$ cat src/rtl/ctrl_decode_pipe.sv
// MIPS control decoder behind a one-entry registered output stage with flush and an illegal counter.
// Define CTRL_EXT_OPS_EN to decode slti and lui; otherwise those opcodes are treated as illegal.
module ctrl_decode_pipe #(
  parameter int ALUCTL_W = 4,
  parameter int PC_W     = 32,
  parameter int CNT_W    = 8
) (
  input  logic                clk,
  input  logic                rst_n,
  input  logic                in_valid,
  output logic                in_ready,
  input  logic [31:0]         instr,
  input  logic [PC_W-1:0]     in_pc,
  input  logic                flush,
  output logic                out_valid,
  input  logic                out_ready,
  output logic [PC_W-1:0]     out_pc,
  output logic                RegWrite,
  output logic                MemtoReg,
  output logic                MemWrite,
  output logic                Branch,
  output logic                ALUSrc,
  output logic                ALUSrc_shamt,
  output logic                RegDst,
  output logic                Link,
  output logic [ALUCTL_W-1:0] ALUControl,
  output logic                illegal,
  output logic [CNT_W-1:0]    illegal_cnt
);

  localparam logic [3:0] ALU_ILLEGAL = 4'b1011;

  typedef struct packed {
    logic reg_write;
    logic mem_to_reg;
    logic mem_write;
    logic branch;
    logic alu_src;
    logic alu_src_shamt;
    logic reg_dst;
    logic link;
  } ctrl_t;

  ctrl_t            dec_ctrl, ctrl_q, ctrl_gated;
  logic [3:0]       dec_alu, alu_q;
  logic             dec_illegal, illegal_q;
  logic             valid_q, accept;
  logic [PC_W-1:0]  pc_q;
  logic [CNT_W-1:0] cnt_q;
  logic [5:0]       op, funct;
  logic             unused_fields;

  assign op            = instr[31:26];
  assign funct         = instr[5:0];
  assign unused_fields = ^instr[25:6];

  always_comb begin
    dec_ctrl    = '0;
    dec_alu     = ALU_ILLEGAL;
    dec_illegal = 1'b0;
    case (op)
      6'h00: begin
        dec_ctrl.reg_write = 1'b1;
        dec_ctrl.reg_dst   = 1'b1;
        case (funct)
          6'h20, 6'h21: dec_alu = 4'b0010;
          6'h22, 6'h23: dec_alu = 4'b0110;
          6'h24:        dec_alu = 4'b0000;
          6'h25:        dec_alu = 4'b0001;
          6'h26:        dec_alu = 4'b0011;
          6'h27:        dec_alu = 4'b1100;
          6'h2A:        dec_alu = 4'b0111;
          6'h04:        dec_alu = 4'b0100;
          6'h06:        dec_alu = 4'b0101;
          6'h07:        dec_alu = 4'b1000;
          6'h00: begin dec_alu = 4'b0100; dec_ctrl.alu_src_shamt = 1'b1; end
          6'h02: begin dec_alu = 4'b0101; dec_ctrl.alu_src_shamt = 1'b1; end
          6'h03: begin dec_alu = 4'b1000; dec_ctrl.alu_src_shamt = 1'b1; end
          // jr only redirects the PC, so it must not write the register file
          6'h08: begin dec_alu = 4'b1110; dec_ctrl = '0; end
          default: begin dec_ctrl = '0; dec_illegal = 1'b1; end
        endcase
      end
      6'h08, 6'h09: begin dec_alu = 4'b0010; dec_ctrl.reg_write = 1'b1; dec_ctrl.alu_src = 1'b1; end
      6'h0C: begin dec_alu = 4'b0000; dec_ctrl.reg_write = 1'b1; dec_ctrl.alu_src = 1'b1; end
      6'h0D: begin dec_alu = 4'b0001; dec_ctrl.reg_write = 1'b1; dec_ctrl.alu_src = 1'b1; end
      6'h0E: begin dec_alu = 4'b0011; dec_ctrl.reg_write = 1'b1; dec_ctrl.alu_src = 1'b1; end
      6'h23: begin
        dec_alu             = 4'b0010;
        dec_ctrl.reg_write  = 1'b1;
        dec_ctrl.alu_src    = 1'b1;
        dec_ctrl.mem_to_reg = 1'b1;
      end
      6'h2B: begin dec_alu = 4'b0010; dec_ctrl.mem_write = 1'b1; dec_ctrl.alu_src = 1'b1; end
      6'h04: begin dec_alu = 4'b1001; dec_ctrl.branch = 1'b1; end
      6'h05: begin dec_alu = 4'b1010; dec_ctrl.branch = 1'b1; end
      6'h02: dec_alu = 4'b1101;
      6'h03: begin dec_alu = 4'b1101; dec_ctrl.link = 1'b1; dec_ctrl.reg_write = 1'b1; end
`ifdef CTRL_EXT_OPS_EN
      6'h0A: begin dec_alu = 4'b0111; dec_ctrl.reg_write = 1'b1; dec_ctrl.alu_src = 1'b1; end
      6'h0F: begin dec_alu = 4'b1111; dec_ctrl.reg_write = 1'b1; dec_ctrl.alu_src = 1'b1; end
`endif
      default: dec_illegal = 1'b1;
    endcase
  end

  assign in_ready = (!valid_q || out_ready) && !flush;
  assign accept   = in_valid && in_ready;

  // flush wins over everything; accept already excludes flush so counting stays consistent
  always_ff @(posedge clk or negedge rst_n) begin
    if (!rst_n) begin
      valid_q   <= 1'b0;
      pc_q      <= '0;
      ctrl_q    <= '0;
      alu_q     <= ALU_ILLEGAL;
      illegal_q <= 1'b0;
      cnt_q     <= '0;
    end else begin
      if (flush)          valid_q <= 1'b0;
      else if (accept)    valid_q <= 1'b1;
      else if (out_ready) valid_q <= 1'b0;
      if (accept) begin
        pc_q      <= in_pc;
        ctrl_q    <= dec_ctrl;
        alu_q     <= dec_alu;
        illegal_q <= dec_illegal;
      end
      if (accept && dec_illegal && (cnt_q != '1)) cnt_q <= cnt_q + 1'b1;
    end
  end

  // Bubbles present a harmless bundle so nothing downstream writes state
  assign ctrl_gated  = valid_q ? ctrl_q : '0;
  assign {RegWrite, MemtoReg, MemWrite, Branch, ALUSrc, ALUSrc_shamt, RegDst, Link} = ctrl_gated;
  assign ALUControl  = ALUCTL_W'(valid_q ? alu_q : ALU_ILLEGAL);
  assign illegal     = valid_q && illegal_q;
  assign out_valid   = valid_q;
  assign out_pc      = pc_q;
  assign illegal_cnt = cnt_q;

endmodule

$ cat config.mk
export PLATFORM = ihp-sg13g2
export DESIGN_NAME = ctrl_decode_pipe
export DESIGN_NICKNAME = d
export VERILOG_FILES = /design/src/rtl/ctrl_decode_pipe.sv
export SDC_FILE = /design/constraint.sdc
export NUM_CORES = 1
export LEC_CHECK = 0
export ABC_AREA = 1
export BUFFER_PORTS_ARGS = -buffer_cell sg13g2_buf_2
export CORE_MARGIN = 22
export CORE_UTILIZATION = 49
export DETAILED_ROUTE_END_ITERATION = 8
export GPL_ROUTABILITY_DRIVEN = 0
export HOLD_SLACK_MARGIN = 0.05
export PLACE_DENSITY = 0.85
export SLEW_MARGIN = 20
export SYNTH_ARGS = -nofsm -noshare
export SYNTH_HDL_FRONTEND = slang
export SYNTH_SLANG_ARGS = --single-unit
$ cat constraint.sdc
create_clock -name clk -period 1.6 [get_ports clk]
set_clock_uncertainty 0.15 [all_clocks]
set_input_delay 0.32 -clock clk [delete_from_list [all_inputs] [get_ports clk]]
set_output_delay 0.32 -clock clk [all_outputs]
set_load 0.03 [all_outputs]
==> results by group, run 1 <==
Yosys
  – Post-synthesis sequential area ratio: 0.546
  – Xor-xnor portion of the synthesized cell area: 0.0210
  – Yosys cell types: 29
  – Synth area leaders: dfrbpq_1 (55%), mux2_1 (12%), nand2_1 (8.5%)
  – Cell count after synthesis: 280
  – Post-Syn Area: around 4800 sq um
  – Largest family of logic cells by synthesized area: simple AND/OR/NAND/NOR gates
  – Synth cell count leaders: nand2_1 (57), dfrbpq_1 (54), mux2_1 (32), inv_1 (28), nand3_1 (23)
  – Top-area cell type share of the netlist area: 0.546
  – #FFs+latches synth: 54
  – Avg Cell Area, Syn: between 15 and 20 sq um
  – Yosys top cell by area: dfrbpq_1
  – Simple-gate portion of the synthesized area: 0.220
  – Compound-Gate Fraction of Synth Area: 0.0416
  – Yosys warning count: 1
  – Most common cell in the synthesized netlist: nand2_1
  – Mux share of post-synthesis cell area: 0.120
  – Top_reg_cell synth: dfrbpq_1
  – Syn nets: between 300 and 400

CTS
  – Worst-Skew Late Latency: roughly 0.22 ns
  – Clk buf depth: 2
  – H-Tree Depth: 3
  – Post-CTS Setup Inserts: 0
  – Root Driver: buf_4
  – Worst-path clk slew: 0.05 ns
  – Sinks on Clock Net: 54
  – CTS Buf Count: 9
  – TritonCTS clock tree: done

Hold path
  – Hold WC Path Type: in -> reg
  – Number of stages on the worst hold path: 3

Timing
  – Max-fanout violation count: 0
  – Endpoints failing setup: 0
  – Min Hold Slack: 0.129 ns
  – Fin crit share: 0.931
  – Fin crit period: ~1.5 ns
  – Relative slew slack: 0.912
  – Setup TNS: 0 ns
  – Slew Viols, Final: 0
  – Fin. Hold Viols: 0
  – RSZ-0062 raised after global routing: no
  – Worst-Margin Slew: roughly 0.22 ns
  – Highest clock rate: around 670 MHz
  – Setup slack after layout: between 0.1 and 0.15 ns

GRT
  – Antenna violations before repair: 0
  – Largest net degree at the start of global routing: 9
  – Vias in the first global route: roughly 2.3k
  – Tot GR Track Use: 0.0675
  – Grt total ovfl: 0
  – First-pass GRT wire length: approximately 15000 um

Placement
  – Dpl hpwl: 8600 um
  – # port buffers: ~100
  – Pre-CTS setup slack: roughly 0.083 ns
  – Post-DP Area: a little under 6000 sq um
  – Dpl cells: 398

Cells and area
  – Synthesis-to-layout area growth: 24.8%
  – Fillers: between 400 and 500
  – Total area of sequential cells: approximately 2600 sq um
  – Final net count: approximately 480
  – Multi-input gate area: ~1900 sq um
  – Fin area: between 6000 and 7000 sq um
  – Non-Filler Instances: 410
  – Share of cells above drive strength 1: 0.320
  – # diodes: 0

Worst setup path
  – Slowest cell on crit path: buf_1
  – Crit. End Element: output port
  – Crit path kind: reg -> out
  – Levels on crit path: 5
  – Worst stage delay on the critical path: 0.20 ns
  – Critical path required time: about 1.1 ns
  – R2r worst-path depth: 10
  – Delay-heaviest family, CP: buffers and inverters
  – CP most frequent cell: buf_1
  – Crit Path Max Fanout: 8
  – Worst Path Arrival: slightly above 1 ns
  – Worst path cell trace: buf_1, buf_1, nand2_1, inv_1, buf_2
  – Worst path bufs/invs: 4
  – Crit start category: register

Power and ir drop
  – Power Dens Cells: 552 nW/um^2
  – Pleak: around 0.27 uW
  – Peak supply drop: ~4000 uV

Drt
  – Metal3 Routed Length: 4860 um
  – Routed Antenna Nets: 0
  – Via/cell ratio: roughly 5.4
  – Initial DRC Count: roughly 150
  – WL Metal2: roughly 5400 um
  – Number of remaining DRC errors: 0
  – DRT Pass-1 Iters: 4
  – WL/cell: ~25 um
  – Vias: approximately 2.2k
  – WL Metal4: 173 um
  – WL final: approximately 10000 um

Floorplanning
  – Chip height: 143 um
  – Die area: a little over 20000 sq um
  – Rows: 26
  – Core area: a little under 10000 sq um
  – Tap cells: 0
  – # IOs: 124
  – Initial core utilization: 0.498
  – Horiz. Die Dim: between 100 and 150 um

Run status
  – Status: complete, no violations

Flow run
  – Max_cap viols: 0
## sequential cells by signal (all words and copies together), names as in the netlist
| register | flops |
|---|---|
| illegal_cnt | 8 |
| out_valid | 1 |
| alu_q | 4 |
| illegal_q | 1 |
| ctrl_q | 8 |
| out_pc | 32 |
## power by group
group / total (uW) / internal, uW / switching, uW
Sequential: 2170 / 2080 / 92.5
Combinational: 688 / 288 / 400
Clock: 481 / 211 / 270
## final cells by class
cell class              count  area share
multi-input cells         189       0.323
flip-flops and latches     54       0.438
clock buffers               9      0.0216
clock inverters             2     0.00180
inverters                  30      0.0282
repair buffers            126       0.188
## tightest hold or removal path: cells and delay by family
kind / cells / cell delay (ns)
AND/OR/NAND/NOR: 1 / 0.04
buffers and inverters: 1 / 0.07
AO/OA/AOI/OAI: 1 / 0.05
## cell usage in the layout (no fill, tap or decap), drive strengths merged
master	synthesis	final
nand4	1	1
nand3	23	23
xnor2	4	4
nor2b	8	8
and2	2	2
dfrbpq	54	54
nand2	63	63
buf	7	134
nor3	4	4
inv	30	32
xor2	3	3
mux2	32	32
dlygate4sd3	0	1
nor4	1	1
a21o	2	2
nand2b	3	3
a21oi	9	9
and3	1	1
a22oi	2	2
nor2	23	23
o21ai	8	8
## timing repair
action,4_1_cts,5_1_grt
endpoints found under the hold margin,0,1
gates resized for setup,0,0
hold buffers,0,1
## layer usage
layer,track usage,share of wire
Metal3,0.110,0.47
Metal2,0.165,0.52
Metal5,0,0
Metal4,0.00211,0.017
## kinds of logic after synthesis
kind of cell	Yosys count
buffers and inverters	37
AND/OR/NAND/NOR	129
XOR/XNOR	7
multiplexers	32
flip-flops	54
AO/OA/AOI/OAI	21
## worst paths after layout
| check | endpoint | slack [ns] | start |
|---|---|---|---|
| max in group asynchronous | illegal_cnt[5] | 0.77 | rst_n |
| min in group asynchronous | out_pc[25] | 0.16 | rst_n |
| worst min register to register | alu_q[0] | 0.15 | alu_q[0] |
| worst min-delay path | out_valid | 0.13 | in_valid |
| worst max register to register | illegal_cnt[2] | 0.21 | illegal_cnt[0] |
| worst max-delay path | Branch | 0.11 | out_valid |
## per-stage QoR
step | total power, uW | utilization
final | 3340 | 0.622
after detailed placement | 2880 | 0.605
after global routing | 3440 | 0.622
after global placement | 2850 | 0.605
after floorplan | 2580 | -
after CTS | 3350 | 0.620
Note: power is estimated with default switching activity, not from simulation.
==> inputs of run 2 (changes only) <==
CELL_PAD_IN_SITES_DETAIL_PLACEMENT = 1   (was unset)
CELL_PAD_IN_SITES_GLOBAL_PLACEMENT = 2   (was unset)
CORE_UTILIZATION = 31   (was 49)
PLACE_DENSITY = 0.86   (was 0.85)
==> run 2 against run 1 <==
Net effect: flip-flop and latch count is the same; design area is 2.0% higher; die area up 39%; critical path depth increased by 5; sequential share of layout area decreased by 0.88 points; count of clock-buffer cells in the layout stayed put; first-iteration DRC count decreased by 66%; worst hold slack got worse by 0.013 ns; combinational power is 1% higher; routed wire length rose by 9.1%; largest power group unchanged; highest routed layer unchanged.
==> results by group, run 2 (synthesis gave the netlist of run 1 again) <==
Cells and area
  – Share of cells above drive strength 1: 0.321
  – Commonest cells after routing, fill and taps aside: buf_2 (109), nand2_1 (57), dfrbpq_1 (54)
  – Total area of sequential cells: 2650 sq um
  – Fin area: slightly above 6000 sq um
  – Synthesis-to-layout area growth: 27.3%
  – Multi-input gate area: ~2000 sq um
  – Fillers: 1091
  – Max reg flops: 32
  – # diodes: 0
  – Most common cell after layout, fill and taps aside: buf_2
  – Final net count: between 400 and 500

Timing
  – Fin. Hold Viols: 0
  – Highest clock rate: about 640 MHz
  – Fin crit share: 0.982
  – Max-fanout violation count: 0
  – Relative slew slack: 0.910
  – Endpoints failing setup: 0
  – Slew Viols, Final: 0
  – Worst-Margin Slew: approximately 0.22 ns
  – RSZ-0062 raised after global routing: yes
  – Setup slack after layout: about 0.028 ns
  – Fin crit period: between 1.5 and 2 ns

GRT
  – Tot GR Track Use: 0.0534
  – Largest net degree at the start of global routing: 9
  – Antenna violations before repair: 0
  – Vias in the first global route: about 2.5k
  – First-pass GRT wire length: ~17000 um
  – Grt total ovfl: 0

CTS
  – Worst-Skew Late Latency: about 0.23 ns
  – H-Tree Depth: 3
  – Clk buf depth: 2
  – TritonCTS clock tree: done
  – Sinks on Clock Net: 54
  – Root Driver: buf_4
  – Worst-path clk slew: approximately 0.050 ns
  – CTS Buf Count: 9

Power and ir drop
  – Power Dens Cells: 546 nW/um^2
  – Peak supply drop: slightly below 10000 uV
  – Pleak: between 0.5 and 0.6 uW

Floorplanning
  – Die area: 28600 sq um
  – Rows: 32
  – Horiz. Die Dim: 169 um
  – # IOs: 124
  – Core area: about 15000 sq um
  – Tap cells: 0
  – Chip height: approximately 170 um
  – Initial core utilization: 0.321

Drt
  – Number of remaining DRC errors: 0
  – WL final: 11400 um
  – Via/cell ratio: about 5.4
  – WL/cell: 27.0 um
  – Initial DRC Count: 49
  – WL Metal4: 13 um
  – WL Metal2: 5850 um
  – DRT Pass-1 Iters: 4
  – Metal3 Routed Length: between 5000 and 6000 um
  – Vias: 2260
  – Routed Antenna Nets: 0

Hold path
  – Hold WC Path Type: in -> reg

Worst setup path
  – Worst Path Arrival: between 1.5 and 2 ns
  – Crit Path Max Fanout: 5
  – Crit start category: input port
  – Critical path required time: around 1.6 ns
  – Crit. End Element: register
  – Crit path kind: in -> reg

Placement
  – Post-DP Area: 5990 sq um
  – Dpl hpwl: approximately 9500 um
  – Pre-CTS setup slack: 0.0472 ns
  – # port buffers: just over 100

Run status
  – Status: complete, no violations

Flow run
  – Max_cap viols: 0
==> run 2: cell types whose count changed in the layout (fill, tap and decap cells not counted) <==
cell,before,now
buf_2,108,109
buf_1,16,22
buf_8,1,4
==> run 2: final timing paths <==
kind                                     start              to  slack (ns)  cells past startpoint
worst max-delay path                     flush       ctrl_q[7]        0.03                     10
worst min-delay path                  in_valid       out_valid        0.12                      3
worst max register to register  illegal_cnt[0]  illegal_cnt[7]        0.29                     10
worst min register to register       ctrl_q[4]       ctrl_q[4]        0.15                      2
max in group asynchronous                rst_n       out_pc[2]        0.69                      3
min in group asynchronous                rst_n      out_pc[17]        0.16                      1
==> run 2: through the flow <==
stage                     power (uW)   util  hold slack (ns)  TNS, ns  cells
after floorplan                 2580      -            0.116        0    280
after global placement          2880  0.397            0.128        0    406
after detailed placement        2900  0.397            0.133        0    406
after CTS                       3400  0.407            0.102        0    418
after global routing            3510  0.408           0.0945  -0.0532    420
final                           3370  0.408            0.117        0    420
==> run 2: worst max-delay path, cell delays in order <==
cell           delay [ns]
dlygate4sd3_1        0.39
buf_2                0.09
a21oi_1              0.11
nand2_2              0.14
buf_1                0.14
inv_1                0.09
a21o_1               0.13
nand2_1              0.05
o21ai_1              0.04
nand2_1              0.05
==> run 2: power breakdown <==
| group | total, uW | switching, uW | internal, uW |
|---|---|---|---|
| registers | 2170 | 91.4 | 2080 |
| logic | 698 | 400 | 298 |
| clock network | 501 | 289 | 212 |
| total | 3370 | 781 | 2580 |
==> run 2: repair_timing <==
item	4_1_cts	5_1_grt
gates resized for setup	0	3
setup endpoints to repair	0	8
endpoints found under the hold margin	1	0
setup buffers	0	2
hold buffers	1	0
==> run 2: layout make-up <==
class                   instances  area share
multi-input cells             189       0.316
inverters                      30      0.0277
clock inverters                 2     0.00177
repair buffers                136       0.204
flip-flops and latches         54       0.429
clock buffers                   9      0.0212
==> run 2: per-layer routing <==
| metal | share of wire | global-route usage | vias to the layer above |
|---|---|---|---|
| Metal1 | - | - | 1234 |
| Metal2 | 0.51 | 0.127 | 1022 |
| Metal4 | 0.0011 | 0 | 0 |
| Metal3 | 0.48 | 0.0903 | 4 |
| Metal5 | 0 | 0 | - |
==> inputs of run 3 (changes only) <==
clock period = 1.78 ns   (was 1.6 ns; I/O delays follow)
==> run 3 against run 2 <==
Net effect: sequential share of layout area up 0.99 points; combinational power fell by 12%; total power decreased by 11%; routed wire length increased by 0.24%; non-clock buffer count is 9 lower; setup slack better by 0.23 ns; final cell count is 2.1% lower; critical path depth shrank 5; utilization shrank 0.93 points; critical endpoint is now ALUControl[2]; largest power group unchanged.
==> results by group, run 3 (synthesis gave the netlist of run 1 again) <==
Run status
  – Status: complete, no violations

CTS
  – Worst-Skew Late Latency: roughly 0.22 ns
  – Clk buf depth: 2
  – TritonCTS clock tree: done
  – Root Driver: buf_4
  – Worst-path clk slew: roughly 0.05 ns
  – Post-CTS Setup Inserts: 0
  – Post-CTS sizing: 0
  – CTS Buf Count: 9
  – H-Tree Depth: 3
  – Sinks on Clock Net: 54
  – Post-CTS Hold Buffers: 0

Timing
  – Endpoints failing setup: 0
  – Worst-Margin Slew: about 0.23 ns
  – Max-fanout violation count: 0
  – Setup slack after layout: between 0.2 and 0.3 ns
  – Fin crit period: 1.52 ns
  – Relative slew slack: 0.909
  – Min Hold Slack: ~0.11 ns
  – Highest clock rate: between 600 and 700 MHz
  – Fin. Hold Viols: 0
  – Slew Viols, Final: 0
  – RSZ-0062 raised after global routing: no
  – Setup TNS: 0 ns
  – Fin crit share: 0.853

Floorplanning
  – Tap cells: 0
  – # IOs: between 100 and 150
  – Chip height: 169 um
  – Rows: 32
  – Horiz. Die Dim: ~170 um
  – Die area: 28600 sq um
  – Core area: between 15000 and 20000 sq um
  – Initial core utilization: 0.321

Cells and area
  – Most common cell after layout, fill and taps aside: buf_2
  – Synthesis-to-layout area growth: 24.4%
  – Multi-input gate area: approximately 1900 sq um
  – Share of cells above drive strength 1: 0.319
  – Total area of sequential cells: 2650 sq um
  – Commonest cells after routing, fill and taps aside: buf_2 (109), nand2_1 (57), dfrbpq_1 (54)
  – Final Util: 0.399
  – Fillers: about 1.1k
  – Max reg flops: 32
  – Final net count: 480
  – # diodes: 0

Power and ir drop
  – Power share of the combinational group: 0.203
  – Power Dens Cells: between 400 and 500 nW/um^2
  – Pleak: around 0.56 uW
  – Share of power burned in registers: 0.647
  – Peak supply drop: between 9000 and 10000 uV
  – Internal: 2310 uW
  – Sw Ratio: 0.230
  – P_sw: between 600 and 700 uW
  – Overall power: 3000 uW
  – Clock power frac: 0.149

Drt
  – Routed Antenna Nets: 0
  – Initial DRC Count: 64
  – Vias: around 2.2k
  – Number of remaining DRC errors: 0
  – Metal3 Routed Length: around 5500 um
  – WL/cell: 27.7 um
  – Via/cell ratio: ~5.4
  – WL Metal2: ~5900 um
  – WL Metal4: approximately 16 um
  – WL final: 11400 um
  – DRT Pass-1 Iters: 4

Worst setup path
  – Worst Path Arrival: a little over 1 ns
  – Crit start category: register
  – Reg-to-reg slack, setup: 0.41 ns
  – Critical path required time: approximately 1.3 ns
  – Crit. End Element: output port
  – RR Startpoint: illegal_cnt[0]
  – Reg2reg end: illegal_cnt[3]
  – Crit Path Max Fanout: 8
  – R2r worst-path depth: 10
  – Crit path kind: reg -> out
  – Worst setup path start: out_valid
  – Crit path to: ALUControl[2]

GRT
  – Largest net degree at the start of global routing: 9
  – Antenna violations before repair: 0
  – Vias in the first global route: around 2.5k
  – Grt total ovfl: 0
  – Tot GR Track Use: 0.0539
  – First-pass GRT wire length: approximately 17000 um

Placement
  – Pre-CTS setup slack: between 0.1 and 0.15 ns
  – Dpl hpwl: 9550 um
  – # port buffers: just over 100

Hold path
  – Hold WC Path Type: in -> reg

Flow run
  – Max_cap viols: 0
## run 3: changes by cell type in the layout (fill, tap and decap cells not counted), sizes merged
cell and change:
buf -8, dlygate4sd3 -1
## run 3: metal layers
layer,global-route usage,vias to the layer above,part of all wire
Metal5,0,-,0
Metal4,0,0,0.0014
Metal3,0.0910,6,0.48
Metal2,0.129,989,0.52
Metal1,-,1213,-
## run 3: stage by stage
step	std cells	instance area (sq um)
2_1_floorplan	280	4840
3_3_place_gp	400	5880
3_5_place_dp	400	5880
4_1_cts	411	6030
5_1_grt	411	6030
6_report	411	6030
## run 3: worst min path at each step
stage / start / to / slack [ns] / cells past startpoint
after floorplan: ctrl_q[0] / ctrl_q[0] / 0.12 / 2
after global placement: illegal_q / illegal_q / 0.13 / 2
after detailed placement: illegal_q / illegal_q / 0.13 / 2
after CTS: flush / out_valid / 0.1 / 2
after global routing: flush / out_valid / 0.09 / 2
final: flush / out_valid / 0.11 / 2
## run 3: worst max-delay path, stage by stage (launching register included)
cell,delay [ns]
dfrbpq_1,0.19
buf_1,0.17
buf_1,0.19
nand2_1,0.09
inv_1,0.04
buf_2,0.11
## run 3: area by class of cell
type                       count  area share
multi-input combinational    189       0.323
timing repair buffer         127       0.186
inverter                      30      0.0283
clock buffer                   9      0.0217
sequential                    54       0.439
clock inverter                 2     0.00181
## run 3: power by group through the flow
stage	logic (uW)	registers (uW)	clock network, uW
after floorplan	216	2110	0
after global placement	611	1960	0
after detailed placement	623	1970	0
after CTS	626	1950	468
after global routing	665	1960	503
final	611	1940	448
